===== config.mk =====
export PLATFORM = asap7
export DESIGN_NAME = memory_bus_arbiter
export DESIGN_NICKNAME = d
export VERILOG_FILES = /design/src/rtl/memory_bus_arbiter.sv
export SDC_FILE = /design/constraint.sdc
export NUM_CORES = 1
export LEC_CHECK = 0
export BUFFER_PORTS_ARGS = -buffer_cell BUFx4_ASAP7_75t_R
export CAP_MARGIN = 30
export CORE_ASPECT_RATIO = 1.25
export CORE_MARGIN = 1.2
export CORE_UTILIZATION = 39
export CORNER = BC
export CTS_CLUSTER_DIAMETER = 40
export DETAILED_ROUTE_END_ITERATION = 8
export PLACE_DENSITY = 0.89
export SLEW_MARGIN = 20
export SYNTH_ARGS = -nofsm -noshare
export SYNTH_HDL_FRONTEND = slang
export SYNTH_SLANG_ARGS = --single-unit

===== constraint.sdc =====
# times in ps, capacitances in fF
create_clock -name clock -period 173 [get_ports clock]
set_clock_uncertainty 5 [all_clocks]
set_input_delay 25.95 -clock clock [delete_from_list [all_inputs] [get_ports clock]]
set_output_delay 25.95 -clock clock [all_outputs]
set_load 2 [all_outputs]

===== src/rtl/memory_bus_arbiter.sv =====
// memory_bus_arbiter
// Shares the single core memory port between the CPU (master 0) and the IOPs
// (masters 1..NUM_MASTERS-1). It produces a registered one-hot grant and steers
// the owner's address, write data and byte enables onto memory. Ownership lasts
// for the whole request, is bounded by MAX_HOLD unless locked, and is always
// followed by one dead turnaround cycle.
module memory_bus_arbiter #(
   parameter int NUM_MASTERS  = 2,
   parameter int MAX_HOLD     = 16,
   parameter bit CPU_PRIORITY = 1'b1
) (
   input  logic                      clock,
   input  logic                      reset,
   input  logic [NUM_MASTERS-1:0]    req,
   input  logic [NUM_MASTERS-1:0]    lock,
   input  logic [NUM_MASTERS*17-1:0] m_addr,
   input  logic [NUM_MASTERS*32-1:0] m_wdata,
   input  logic [NUM_MASTERS*4-1:0]  m_wr_en,
   output logic [NUM_MASTERS-1:0]    grant,
   output logic [2:0]                owner,
   output logic                      busy,
   output logic [15:31]              mem_address,
   output logic [0:31]               mem_data_out,
   output logic [0:3]                mem_wr_en
);

   localparam int HOLD_W = $clog2(MAX_HOLD);
   localparam logic [HOLD_W-1:0] HOLD_LAST = HOLD_W'(MAX_HOLD - 1);

   typedef enum logic [1:0] {
      ST_IDLE    = 2'd0,
      ST_GRANTED = 2'd1,
      ST_TURN    = 2'd2
   } state_t;

   state_t                   state_reg;
   logic [NUM_MASTERS-1:0]   grant_reg;
   logic [2:0]               owner_reg;
   logic                     busy_reg;
   logic [2:0]               rr_ptr_reg;
   logic [HOLD_W-1:0]        hold_cnt_reg;

   // Per-master views of the flattened input buses.
   logic [16:0]              addr_slice  [NUM_MASTERS];
   logic [31:0]              wdata_slice [NUM_MASTERS];
   logic [3:0]               wren_slice  [NUM_MASTERS];
   logic [NUM_MASTERS-1:0]   wr_active;

   // Owner-side signals, selected by the registered owner index.
   logic                     owner_req;
   logic                     owner_lock;
   logic                     owner_wr;
   logic                     others_req;
   logic [16:0]              sel_addr;
   logic [31:0]              sel_wdata;
   logic [3:0]               sel_wren;

   // Arbitration result for the IDLE/TURN states.
   logic                     arb_found;
   logic [2:0]               arb_winner;
   logic [NUM_MASTERS-1:0]   arb_onehot;

   genvar gi;
   generate
      for (gi = 0; gi < NUM_MASTERS; gi++) begin : g_slice
         assign addr_slice[gi]  = m_addr[gi*17 +: 17];
         assign wdata_slice[gi] = m_wdata[gi*32 +: 32];
         assign wren_slice[gi]  = m_wr_en[gi*4 +: 4];
         assign wr_active[gi]   = |m_wr_en[gi*4 +: 4];
      end
   endgenerate

   // Pick out the owner's request, lock, enables and bus values; note any competing request.
   always_comb begin
      owner_req  = 1'b0;
      owner_lock = 1'b0;
      owner_wr   = 1'b0;
      others_req = 1'b0;
      sel_addr   = '0;
      sel_wdata  = '0;
      sel_wren   = '0;
      for (int i = 0; i < NUM_MASTERS; i++) begin
         if (owner_reg == 3'(i)) begin
            owner_req  = req[i];
            owner_lock = lock[i];
            owner_wr   = wr_active[i];
            sel_addr   = addr_slice[i];
            sel_wdata  = wdata_slice[i];
            sel_wren   = wren_slice[i];
         end else begin
            others_req = others_req | req[i];
         end
      end
   end

   // Winner: CPU first when prioritised, otherwise the first requester after the last winner.
   always_comb begin
      arb_found  = 1'b0;
      arb_winner = '0;
      if (CPU_PRIORITY && req[0]) begin
         arb_found  = 1'b1;
         arb_winner = '0;
      end else begin
         for (int off = 1; off <= NUM_MASTERS; off++) begin
            for (int i = 0; i < NUM_MASTERS; i++) begin
               if (!arb_found && req[i] &&
                   (i == (int'(rr_ptr_reg) + off) % NUM_MASTERS)) begin
                  arb_found  = 1'b1;
                  arb_winner = 3'(i);
               end
            end
         end
      end
      arb_onehot = NUM_MASTERS'(1) << arb_winner;
   end

   // Ownership FSM: grant, release, hold-time preemption and the turnaround cycle.
   always_ff @(posedge clock) begin
      if (reset) begin
         state_reg    <= ST_IDLE;
         grant_reg    <= '0;
         owner_reg    <= '0;
         busy_reg     <= 1'b0;
         rr_ptr_reg   <= '0;
         hold_cnt_reg <= '0;
      end else begin
         case (state_reg)
            ST_IDLE, ST_TURN: begin
               if (arb_found) begin
                  grant_reg    <= arb_onehot;
                  owner_reg    <= arb_winner;
                  busy_reg     <= 1'b1;
                  rr_ptr_reg   <= arb_winner;
                  hold_cnt_reg <= '0;
                  state_reg    <= ST_GRANTED;
               end else begin
                  grant_reg    <= '0;
                  busy_reg     <= 1'b0;
                  state_reg    <= ST_IDLE;
               end
            end
            ST_GRANTED: begin
               // A preemption waits until the owner is not writing this cycle.
               if (!owner_req ||
                   ((hold_cnt_reg == HOLD_LAST) && !owner_lock && others_req && !owner_wr)) begin
                  grant_reg <= '0;
                  busy_reg  <= 1'b0;
                  state_reg <= ST_TURN;
               end else if (hold_cnt_reg != HOLD_LAST) begin
                  hold_cnt_reg <= hold_cnt_reg + 1'b1;
               end
            end
            default: begin
               grant_reg <= '0;
               busy_reg  <= 1'b0;
               state_reg <= ST_IDLE;
            end
         endcase
      end
   end

   assign grant        = grant_reg;
   assign owner        = owner_reg;
   assign busy         = busy_reg;
   assign mem_address  = busy_reg ? sel_addr  : '0;
   assign mem_data_out = busy_reg ? sel_wdata : '0;
   assign mem_wr_en    = busy_reg ? sel_wren  : '0;

endmodule


; Word-level counts from Yosys, hierarchy flattened
; Index checks and enable logic that the tools add are counted.
[word_totals]
regBits = 12
inputBits = 112
output_inout_bits = 59
elab_cells = 92
[op_classes]
n_addsub = 3
n_eq_ne = 11
shifts = 1
n_mux = 42
bitwise_logic = 3
n_reduce_logical = 27
[op_table]
columns = op, n
row1 = 32-bit two-way mux, 3
row2 = 32-bit zero test, 2
row3 = 17-bit two-way mux, 3
row4 = 4-bit two-way mux, 6
row5 = 1-bit two-way mux, 20
row6 = 1-bit logical AND, 10
row7 = 3-bit two-way mux, 3
row8 = 2-bit inequality test (second input constant), 4
row9 = 2-bit case mux with 2 select lines, 2
row10 = 4-bit case mux with 2 select lines, 1
row11 = 4-bit OR reduction, 2
row12 = 1-bit zero test, 6
row13 = 2-bit two-way mux, 3
row14 = 4-bit by 1-bit adder with 4-bit output (second input constant), 1
row15 = 2-bit == test (first input constant), 2
row16 = 4-bit == test (second input constant), 1
row17 = 4-bit inequality test (second input constant), 1
row18 = 4-bit AND reduction, 1
row19 = 3-bit by 1-bit == test with 1-bit output (second input constant), 1
row20 = 3-bit zero test, 1
row21 = 1-bit by 3-bit << shifter with 2-bit output (first input constant), 1
row22 = 1-bit adder (second input constant), 2
row23 = 1-bit bitwise AND (first input constant), 2
row24 = 2-bit by 1-bit == test with 1-bit output (second input constant), 1
row25 = 8 further kinds, 8

; Logic depth before layout (Yosys ltp)
; Gate-level depths: netlist of run 1.
[depth]
depth_word = 24
mapped_depth = 6
depth_no_buf = 5

; Least setup slack after synthesis of run 1
; Ideal clock, no wire load.
[synth_path]
kind = reg-to-reg
from = register state_reg[0]
to = register hold_cnt_reg[1]
setup_ps = 15.3
t_arrival_ps = 145.8
path_slack_ps = 6.9
stages_incl_launch_ff = 6
n_path_buf = 1
synth_period_minus_slack_ps = 166.1
cell_sequence = DFFHQNx1 INVx1 BUFx2 AND5x1 AND3x1 AO221x2
[synth_between]
elab_chain_cells = 4
word_cells_on_any_way = 10
[synth_rtl]
columns = element, line
row1 = "start, declared", 36  ; state_t state_reg;
row2 = "start signal, assigned", 120  ; state_reg <= ST_IDLE;
row3 = "start signal, assigned", 135  ; state_reg <= ST_GRANTED;
row4 = "start signal, assigned", 139  ; state_reg <= ST_IDLE;
row5 = 2-bit == test / 2-bit zero test (equally long branches), 127  ; case (state_reg)
row6 = 2-bit OR reduction, 127
row7 = 2-bit inequality test (no line) / 2-bit nonzero test (equally long branches), -
row8 = 4-bit AND reduction (no line), -
row9 = "end signal, assigned", 150  ; hold_cnt_reg <= hold_cnt_reg + 1'b1;
row10 = "end, declared", 41  ; logic [HOLD_W-1:0] hold_cnt_reg;
; Parallel ways exist; a longest one is shown, timed or not.
; A chain may end at the register's enable or synchronous reset.

==> results of run 1 <==
-- logic make-up after synthesis --
family	after synthesis
and+or+nand+nor	127
AOI/OAI and AO/OA	67
buffers and inverters	34
DFF	9
other	1
-- per-stage QoR --
stage | instances | area (um^2) | util (%) | total power [uW] | TNS (ps)
final | 473 | 45.75 | 84.35 | 576.0 | -1699
after global placement | 460 | 41.13 | 75.83 | 455.2 | -3.928
after global routing | 473 | 45.75 | 84.35 | 592.1 | -1919
after detailed placement | 460 | 41.13 | 75.83 | 458.9 | -97.94
after floorplan | 239 | 22.38 | - | 287.0 | 0
after CTS | 469 | 42.88 | 79.06 | 534.4 | -1719
-- cells in the mapped netlist --
master,count
BUFx2,20
AND3x2,1
NOR2x1,4
AO21x1,56
AND5x1,1
OR4x2,1
AND2x2,110
AND3x1,4
TIELOx1,1
AO221x2,2
OR3x1,1
NAND2x1,1
OA21x2,4
AO221x1,1
DFFHQNx1,9
INVx1,14
OR4x1,4
AOI211x1,2
AO32x1,2
-- routing by layer --
metal | global-route usage, % | routed length (um)
M7 | 0 | 0
M6 | 0 | 0
M5 | 6.609 | 95
M4 | 4.278 | 104
M3 | 20.73 | 430
M2 | 20.58 | 322
-- layout by cell type (no fill, tap or decap), drive strengths merged, types with 3 or more instances in the layout --
| cell type | synthesis | final |
|---|---|---|
| AND2 | 110 | 110 |
| INV | 14 | 14 |
| AO21 | 56 | 56 |
| BUF | 20 | 194 |
| OR4 | 5 | 5 |
| OA21 | 4 | 4 |
| AND3 | 5 | 5 |
| DFFHQN | 9 | 9 |
| AO221 | 3 | 3 |
| NOR2 | 4 | 4 |
-- cell type report --
| class | instances | area share [%] |
|---|---|---|
| sequential | 9 | 5.768 |
| tap | 60 | 3.824 |
| multi-input combinational | 194 | 40.38 |
| timing repair buffer | 190 | 47.61 |
| tie | 2 | 0.1912 |
| inverter | 14 | 1.593 |
| clock buffer | 4 | 0.6373 |
-- path summary, 6_finish.rpt --
path                                      from  slack, ps  cells past startpoint                           end
setup / recovery    rr_ptr_reg[0]$_SDFFE_PP0P_        -33                      6               mem_data_out[9]
hold / removal                          req[0]         17                      2         grant[0]$_SDFFE_PP0P_
setup reg to reg    rr_ptr_reg[0]$_SDFFE_PP0P_        -24                      7  hold_cnt_reg[1]$_SDFFE_PP0P_
hold reg to reg   hold_cnt_reg[3]$_SDFFE_PP0P_         45                      2  hold_cnt_reg[3]$_SDFFE_PP0P_
-- timing repair --
action,4_1_cts,5_1_grt
resized for setup,27,90
endpoints found under the setup margin,57,63
setup buffers,3,0
gates cloned,2,4
pin swaps,6,8
-- power by group through the flow --
stage | Clock [uW] | Combinational, uW | Sequential (uW)
final | 60.4 | 429 | 86.8
after global routing | 62.3 | 443 | 87.0
after CTS | 59.9 | 388 | 86.6
after detailed placement | 0 | 371 | 88.4
after global placement | 0 | 367 | 88.3
after floorplan | 0 | 198 | 89.3
-- worst reg2reg max path, stage delays in order, from the launching register on --
cell and delay (ps):
DFFHQNx2 50, BUFx6f 21, INVx8 12, BUFx3 16, AO21x2 18, AND3x4 24, AOI211x1 20, AO221x2 29
==> impl_metrics.json, run 1 <==
{
  "synth-xor-area-share_pct": 0,
  "yosys.area_share.simple_pct": 50.33,
  "synthCells": 238,
  "violations": "setup timing",
  "syn2layout_area_growth_pct": 104.8,
  "start_util_pct": 41.18,
  "worst-endpoint-arrival_ps": 175,
  "coreArea_um2": 54.24,
  "worst_setup_path_start_kind": "register",
  "largest_reg_flops": 4,
  "postCtsHoldBufs": 0,
  "grt_max_degree": 43,
  "drt_iter0_markers": 51,
  "cts_tree": "built",
  "place_congestion": 0.5713,
  "hpwl_um": 750.3,
  "max_stage_delay_ps": 50,
  "multi_input_area_um2": 18.47,
  "ir_drop_mv": 2.400,
  "drt-wirelength-per-cell_um": 2.015,
  "drt-pass1-iter-count": 3,
  "cts_root_buf": "BUFx2",
  "p_leak_uw": 0.03763,
  "synth_top_cell_by_area": "AND2x2",
  "routed_via_density": 6.093,
  "grt_pass1_wl_um": 1391,
  "setup_violations": 62,
  "fillCellCount": 251,
  "dieArea_um2": 99.56,
  "die_x_um": 9.168,
  "hold_viol": 0,
  "synth_area_per_cell_um2": 0.09385,
  "fin_ws_ps": -32.68,
  "synth_compound_area_share_pct": 28.46,
  "worst_pin_slew_ps": 37.36,
  "slowest_stage": "DFFHQNx2",
  "maxClockFrequency_mhz": 4862,
  "ys_ff_latch": 9,
  "vias": 2882,
  "crit_chain": "BUFx6f, BUFx12f, AND2x4, AO21x1, AND2x2, BUFx6f",
  "critPathKind": "reg -> out",
  "antenna_cells": 0,
  "synth_fa_ha_area_share_pct": 0,
  "cap_violations": 0,
  "layout.nets": 526,
  "switchingPower_uw": 175.4,
  "end_kind": "output pin",
  "syn_area_um2": 22.34,
  "p_seq_share_pct": 15.1,
  "cts_sinks": 9,
  "rsz0062_at_grt": "true",
  "netlist.area_leader.share_pct": 43.08,
  "cts_made_buffers": 3,
  "path_common_cell": "BUFx6f",
  "layout-drive-gt1-share_pct": 76.76,
  "worst_path_dominant_cell_family": "flip-flops",
  "cts_buffer_depth": 2,
  "period_minus_slack_ps": 205.7,
  "path_buf_inv": 3,
  "p_sw_share_pct": 30.44,
  "min_path_type": "in -> reg",
  "dieHeight_um": 10.86,
  "cell_internal_pwr_uw": 400.6,
  "htree_levels": 1,
  "grt.total_usage_pct": 10.68,
  "clk_pin_slew_ps": 14,
  "slew_violations": 0,
  "wl_um": 953,
  "synth_cell_type_count": 19,
  "finalCritPeriodShare_pct": 118.9,
  "grt_pass1_vias": 2777,
  "register_area_um2": 2.639,
  "ioPinCount": 171,
  "worstPathMaxFanout": 6,
  "yosys-top-cells-area": "AND2x2, AO21x1, DFFHQNx1",
  "maxSlewHeadroom_pct": 88.32,
  "yosys_warnings": 1,
  "comb_power_share_pct": 74.4,
  "rows": 30,
  "outcome": "complete, but fails checks",
  "remaining_drc_errors": 0,
  "clkPwrFrac_pct": 10.5,
  "synth_comb_area_leader": "simple AND/OR/NAND/NOR gates",
  "port_buffers": 168,
  "clk_latency_ps": 29,
  "pre_cts_ws_ps": -5.249,
  "whs_ps": 16.53,
  "antenna_left": 0,
  "power.density_nw_per_um2": 12590,
  "grt-ovfl-total": 0,
  "required_ps": 142,
  "ys_seq_area_share_pct": 11.75
}
Note: power is estimated with default switching activity, not from simulation.
==> inputs of run 2 (changes only) <==
--- a/config.mk
+++ b/config.mk
@@ -8,12 +8,11 @@
 export BUFFER_PORTS_ARGS = -buffer_cell BUFx4_ASAP7_75t_R
 export CAP_MARGIN = 30
 export CORE_ASPECT_RATIO = 1.25
-export CORE_MARGIN = 1.2
 export CORE_UTILIZATION = 39
 export CORNER = BC
 export CTS_CLUSTER_DIAMETER = 40
 export DETAILED_ROUTE_END_ITERATION = 8
-export PLACE_DENSITY = 0.89
+export PLACE_DENSITY_LB_ADDON = 0.15
 export SLEW_MARGIN = 20
 export SYNTH_ARGS = -nofsm -noshare
 export SYNTH_HDL_FRONTEND = slang
==> impl_metrics.json, run 2 (synthesized netlist as in run 1, its figures left out) <==
{
  "cts_made_buffers": 3,
  "power.density_nw_per_um2": 12430,
  "crit_chain": "BUFx6f, BUFx12f, AND2x2, AO21x1, AND2x2, BUFx4",
  "reg2reg_from": "rr_ptr_reg[0]$_SDFFE_PP0P_",
  "grt.total_usage_pct": 10.60,
  "ioPinCount": 171,
  "ir_drop_mv": 2.455,
  "drt_iter0_markers": 47,
  "syn2layout_area_growth_pct": 92.42,
  "port_buffers": 168,
  "place_congestion": 0.5474,
  "slew_violations": 0,
  "path_common_cell": "AND2x2",
  "start_util_pct": 39.85,
  "grt_pass1_vias": 2631,
  "maxSlewHeadroom_pct": 86.78,
  "hold_viol": 0,
  "min_from": "reset",
  "drt-pass1-iter-count": 4,
  "maxClockFrequency_mhz": 4872,
  "violations": "setup timing",
  "remaining_drc_errors": 0,
  "final_cell_mix": "BUFx4, AND2x2, AO21x1",
  "worst_pin_slew_ps": 42.30,
  "antenna_left": 0,
  "rows": 31,
  "largest_reg_flops": 4,
  "finalCritPeriodShare_pct": 118.6,
  "cap_violations": 0,
  "required_ps": 142,
  "startpoint": "rr_ptr_reg[0]$_SDFFE_PP0P_",
  "worst_path_dominant_cell_family": "buffers and inverters",
  "dieHeight_um": 10.46,
  "layout.nets": 520,
  "worstPathMaxFanout": 14,
  "clk_latency_ps": 29,
  "worst_setup_path_start_kind": "register",
  "min_path_type": "in -> reg",
  "grt_pass1_wl_um": 1244,
  "p_leak_uw": 0.03371,
  "setup_violations": 57,
  "grt_max_degree": 55,
  "layout-drive-gt1-share_pct": 75.68,
  "die_x_um": 8.768,
  "pre_cts_ws_ps": -5.433,
  "critPathKind": "reg -> out",
  "grt-ovfl-total": 0,
  "vias": 2738,
  "outcome": "complete, but fails checks",
  "antenna_cells": 0,
  "drt-wirelength-per-cell_um": 1.744,
  "fin_ws_ps": -32.25,
  "place_inst": 459,
  "worst-endpoint-arrival_ps": 174,
  "max_stage_delay_ps": 44,
  "routed_via_density": 5.838,
  "cts_buffer_depth": 2,
  "whs_ps": 16.42,
  "wl_um": 818,
  "cts_sinks": 9,
  "cts_root_buf": "BUFx2",
  "coreArea_um2": 56.05,
  "slowest_stage": "DFFHQNx2",
  "final_common_cell": "BUFx4",
  "final_cell_count_no_fill": 469,
  "rsz0062_at_grt": "true",
  "cts_tree": "built",
  "end_kind": "output pin",
  "dieArea_um2": 91.71,
  "postCtsHoldBufs": 0,
  "hpwl_um": 664.5,
  "htree_levels": 1,
  "period_minus_slack_ps": 205.2,
  "path_buf_inv": 3,
  "clk_pin_slew_ps": 13
}
run 2: cell types whose count changed in the layout (fill, tap and decap cells not counted), sizes merged:
cell and change:
BUF -6
run 2: timing repair:
item | in CTS | in global routing
setup buffers | 2 | 0
pin swaps | 1 | 0
setup endpoints to repair | 55 | 58
resized for setup | 27 | 3
cloned | 4 | 0
run 2: final timing paths:
check / endpoint / slack, ps / depth (start not counted)
setup / recovery: mem_address[24] / -32 / 6
hold / removal: rr_ptr_reg[0]$_SDFFE_PP0P_ / 16 / 3
setup reg to reg: hold_cnt_reg[2]$_SDFFE_PP0P_ / -3 / 6
hold reg to reg: hold_cnt_reg[3]$_SDFFE_PP0P_ / 44 / 2
run 2: power breakdown:
part	switching (uW)	internal (uW)
Combinational	128	261
Clock	28.5	30.6
Sequential	2.06	83.7
Total	159	375
run 2: cell type report:
cell class / instances / area (um^2)
repair buffers: 184 / 19.73
multi-input cells: 194 / 17.77
fillers: 347 / 13.06
flip-flops and latches: 9 / 2.639
well taps: 62 / 1.808
inverters: 14 / 0.6561
clock buffers: 4 / 0.2916
tie cells: 2 / 0.08748
run 2: worst min-delay path, stage by stage:
cell	delay (ps)
BUFx4	16
AO221x1	13
INVx1	5
run 2: routing by layer:
metal | wire, um | part of all wire, % | global-route usage [%]
M7 | 0 | 0 | 0
M6 | 0 | 0 | 0
M5 | 80 | 9.8 | 5.937
M4 | 93 | 11 | 3.493
M3 | 371 | 45 | 21.51
M2 | 272 | 33 | 20.70
run 2: through the flow:
step,setup TNS (ps),power [uW],instance area (um^2),utilization (%)
6_report,-1610,534.3,42.98,76.69
5_1_grt,-1903,551.2,42.98,76.69
4_1_cts,-1549,534.2,42.85,76.46
3_5_place_dp,-181.3,455.7,41.04,73.23
3_3_place_gp,-123.8,452.9,41.04,73.23
2_1_floorplan,0,287.0,22.38,-
==> inputs of run 3 (changes only) <==
==> constraint.sdc (replaced) <==
# times in ps, capacitances in fF
create_clock -name clock -period 173 [get_ports clock]
set_clock_uncertainty 5 [all_clocks]
set_input_delay 34.6 -clock clock [delete_from_list [all_inputs] [get_ports clock]]
set_output_delay 34.6 -clock clock [all_outputs]
set_load 2 [all_outputs]
==> impl_metrics.json, run 3 (synthesized netlist as in run 1, its figures left out) <==
{
  "vias": 2766,
  "reg2reg_from": "rr_ptr_reg[0]$_SDFFE_PP0P_",
  "cts_root_buf": "BUFx2",
  "max_stage_delay_ps": 46,
  "rows": 31,
  "drt-wirelength-per-cell_um": 1.762,
  "antenna_cells": 0,
  "hold_viol": 0,
  "cts_sinks": 9,
  "r2r_slack_ps": -31,
  "startpoint": "rr_ptr_reg[0]$_SDFFE_PP0P_",
  "whs_ps": 23.60,
  "grt_max_degree": 38,
  "multi_input_area_um2": 18.41,
  "power_uw": 545.3,
  "end_kind": "output pin",
  "hpwl_um": 687.3,
  "slowest_stage": "DFFHQNx1",
  "comb_power_share_pct": 72.9,
  "p_leak_uw": 0.03465,
  "p_sw_share_pct": 30.16,
  "p_seq_share_pct": 15.8,
  "outcome": "complete, but fails checks",
  "fillCellCount": 322,
  "cell_internal_pwr_uw": 380.8,
  "postCtsHoldBufs": 0,
  "cts_made_buffers": 3,
  "switchingPower_uw": 164.4,
  "slew_violations": 0,
  "rsz0062_at_grt": "true",
  "period_minus_slack_ps": 218.1,
  "violations": "setup timing",
  "path_buf_inv": 3,
  "drt_iter0_markers": 26,
  "cts_buffer_depth": 2,
  "routed_via_density": 5.873,
  "worst_pin_slew_ps": 35.81,
  "maxClockFrequency_mhz": 4585,
  "clk_pin_slew_ps": 15,
  "final_cell_mix": "BUFx4, AND2x2, AO21x1",
  "grt.total_usage_pct": 10.91,
  "clkPwrFrac_pct": 11.3,
  "syn2layout_area_growth_pct": 95.30,
  "maxSlewHeadroom_pct": 88.81,
  "drt-pass1-iter-count": 2,
  "dieHeight_um": 10.46,
  "place_congestion": 0.5548,
  "finalCritPeriodShare_pct": 126.1,
  "whs_path_depth": 3,
  "setup_violations": 62,
  "layout.nets": 522,
  "grt-ovfl-total": 0,
  "grt_pass1_wl_um": 1293,
  "dieArea_um2": 91.71,
  "cap_violations": 0,
  "worst_path_dominant_cell_family": "buffers and inverters",
  "reg2reg_depth": 8,
  "start_util_pct": 39.85,
  "min_from": "reset",
  "wl_um": 830,
  "die_x_um": 8.768,
  "final_cell_count_no_fill": 471,
  "register_area_um2": 2.624,
  "pre_cts_ws_ps": -15.69,
  "ioPinCount": 171,
  "min_path_type": "in -> reg",
  "critPathKind": "reg -> out",
  "reg2reg_to": "hold_cnt_reg[1]$_SDFFE_PP0P_",
  "htree_levels": 1,
  "worst_setup_path_start_kind": "register",
  "clk_latency_ps": 30,
  "layout-drive-gt1-share_pct": 75.55,
  "coreArea_um2": 56.05,
  "ir_drop_mv": 3.596,
  "fin_ws_ps": -45.12,
  "place_inst": 463,
  "grt_pass1_vias": 2716,
  "remaining_drc_errors": 0,
  "final_common_cell": "BUFx4",
  "required_ps": 133,
  "antenna_left": 0,
  "worst-endpoint-arrival_ps": 179,
  "min_to": "rr_ptr_reg[0]$_SDFFE_PP0P_",
  "worstPathMaxFanout": 36,
  "port_buffers": 168,
  "power.density_nw_per_um2": 12500,
  "crit_chain": "INVx1, BUFx10, AO21x1, AND2x2, BUFx4",
  "cts_tree": "built",
  "largest_reg_flops": 4
}
==> run 3: worst min-delay path, stage by stage <==
cell and delay [ps]:
BUFx4 16, AO221x1 14, INVx1 5
==> run 3: area by class of cell <==
type | count | area share (%)
tap | 62 | 4.144
inverter | 14 | 1.437
timing repair buffer | 186 | 45.32
clock buffer | 4 | 0.6684
tie | 2 | 0.2005
sequential | 9 | 6.016
multi-input combinational | 194 | 42.21
==> run 3: per-layer routing <==
layer  share of wire, %  global-route usage (%)  wire (um)  vias up
M7                    0                       0          0        -
M5                  9.8                   5.751         81        0
M3                   45                   21.65        376      235
M4                   11                   3.359         94      101
M1                    -                       -          -     1116
M2                   33                   22.40        277     1314
M6                    0                       0          0        0
==> run 3: stage by stage <==
stage | cell area, um^2 | TNS (ps) | util, %
after floorplan | 22.38 | 0 | -
after global placement | 41.33 | -543.6 | 73.75
after detailed placement | 41.33 | -626.8 | 73.75
after CTS | 42.89 | -2171 | 76.53
after global routing | 43.62 | -2634 | 77.84
final | 43.62 | -2330 | 77.84
==> run 3: how the worst max path moves through the flow <==
stage / cells after the start / end
final: 5 / mem_wr_en[3]
after global routing: 5 / mem_data_out[4]
after CTS: 5 / mem_data_out[3]
after detailed placement: 6 / hold_cnt_reg[1]$_SDFFE_PP0P_
after global placement: 6 / hold_cnt_reg[1]$_SDFFE_PP0P_
after floorplan: 5 / mem_address[15]
==> run 3: power by group through the flow <==
stage	clock network (uW)	registers, uW	logic (uW)
after global routing	63.7	86.2	412
final	61.6	86.0	398
after detailed placement	0	88.6	370
after global placement	0	88.5	368
after CTS	60.6	86.0	388
after floorplan	0	89.3	198
==> run 3: timing repair <==
item	4_1_cts	5_1_grt
pin swaps	7	2
endpoints found under the hold margin	0	0
endpoints found under the setup margin	62	63
setup buffers	2	0
gates cloned	2	0
gates resized for setup	28	21
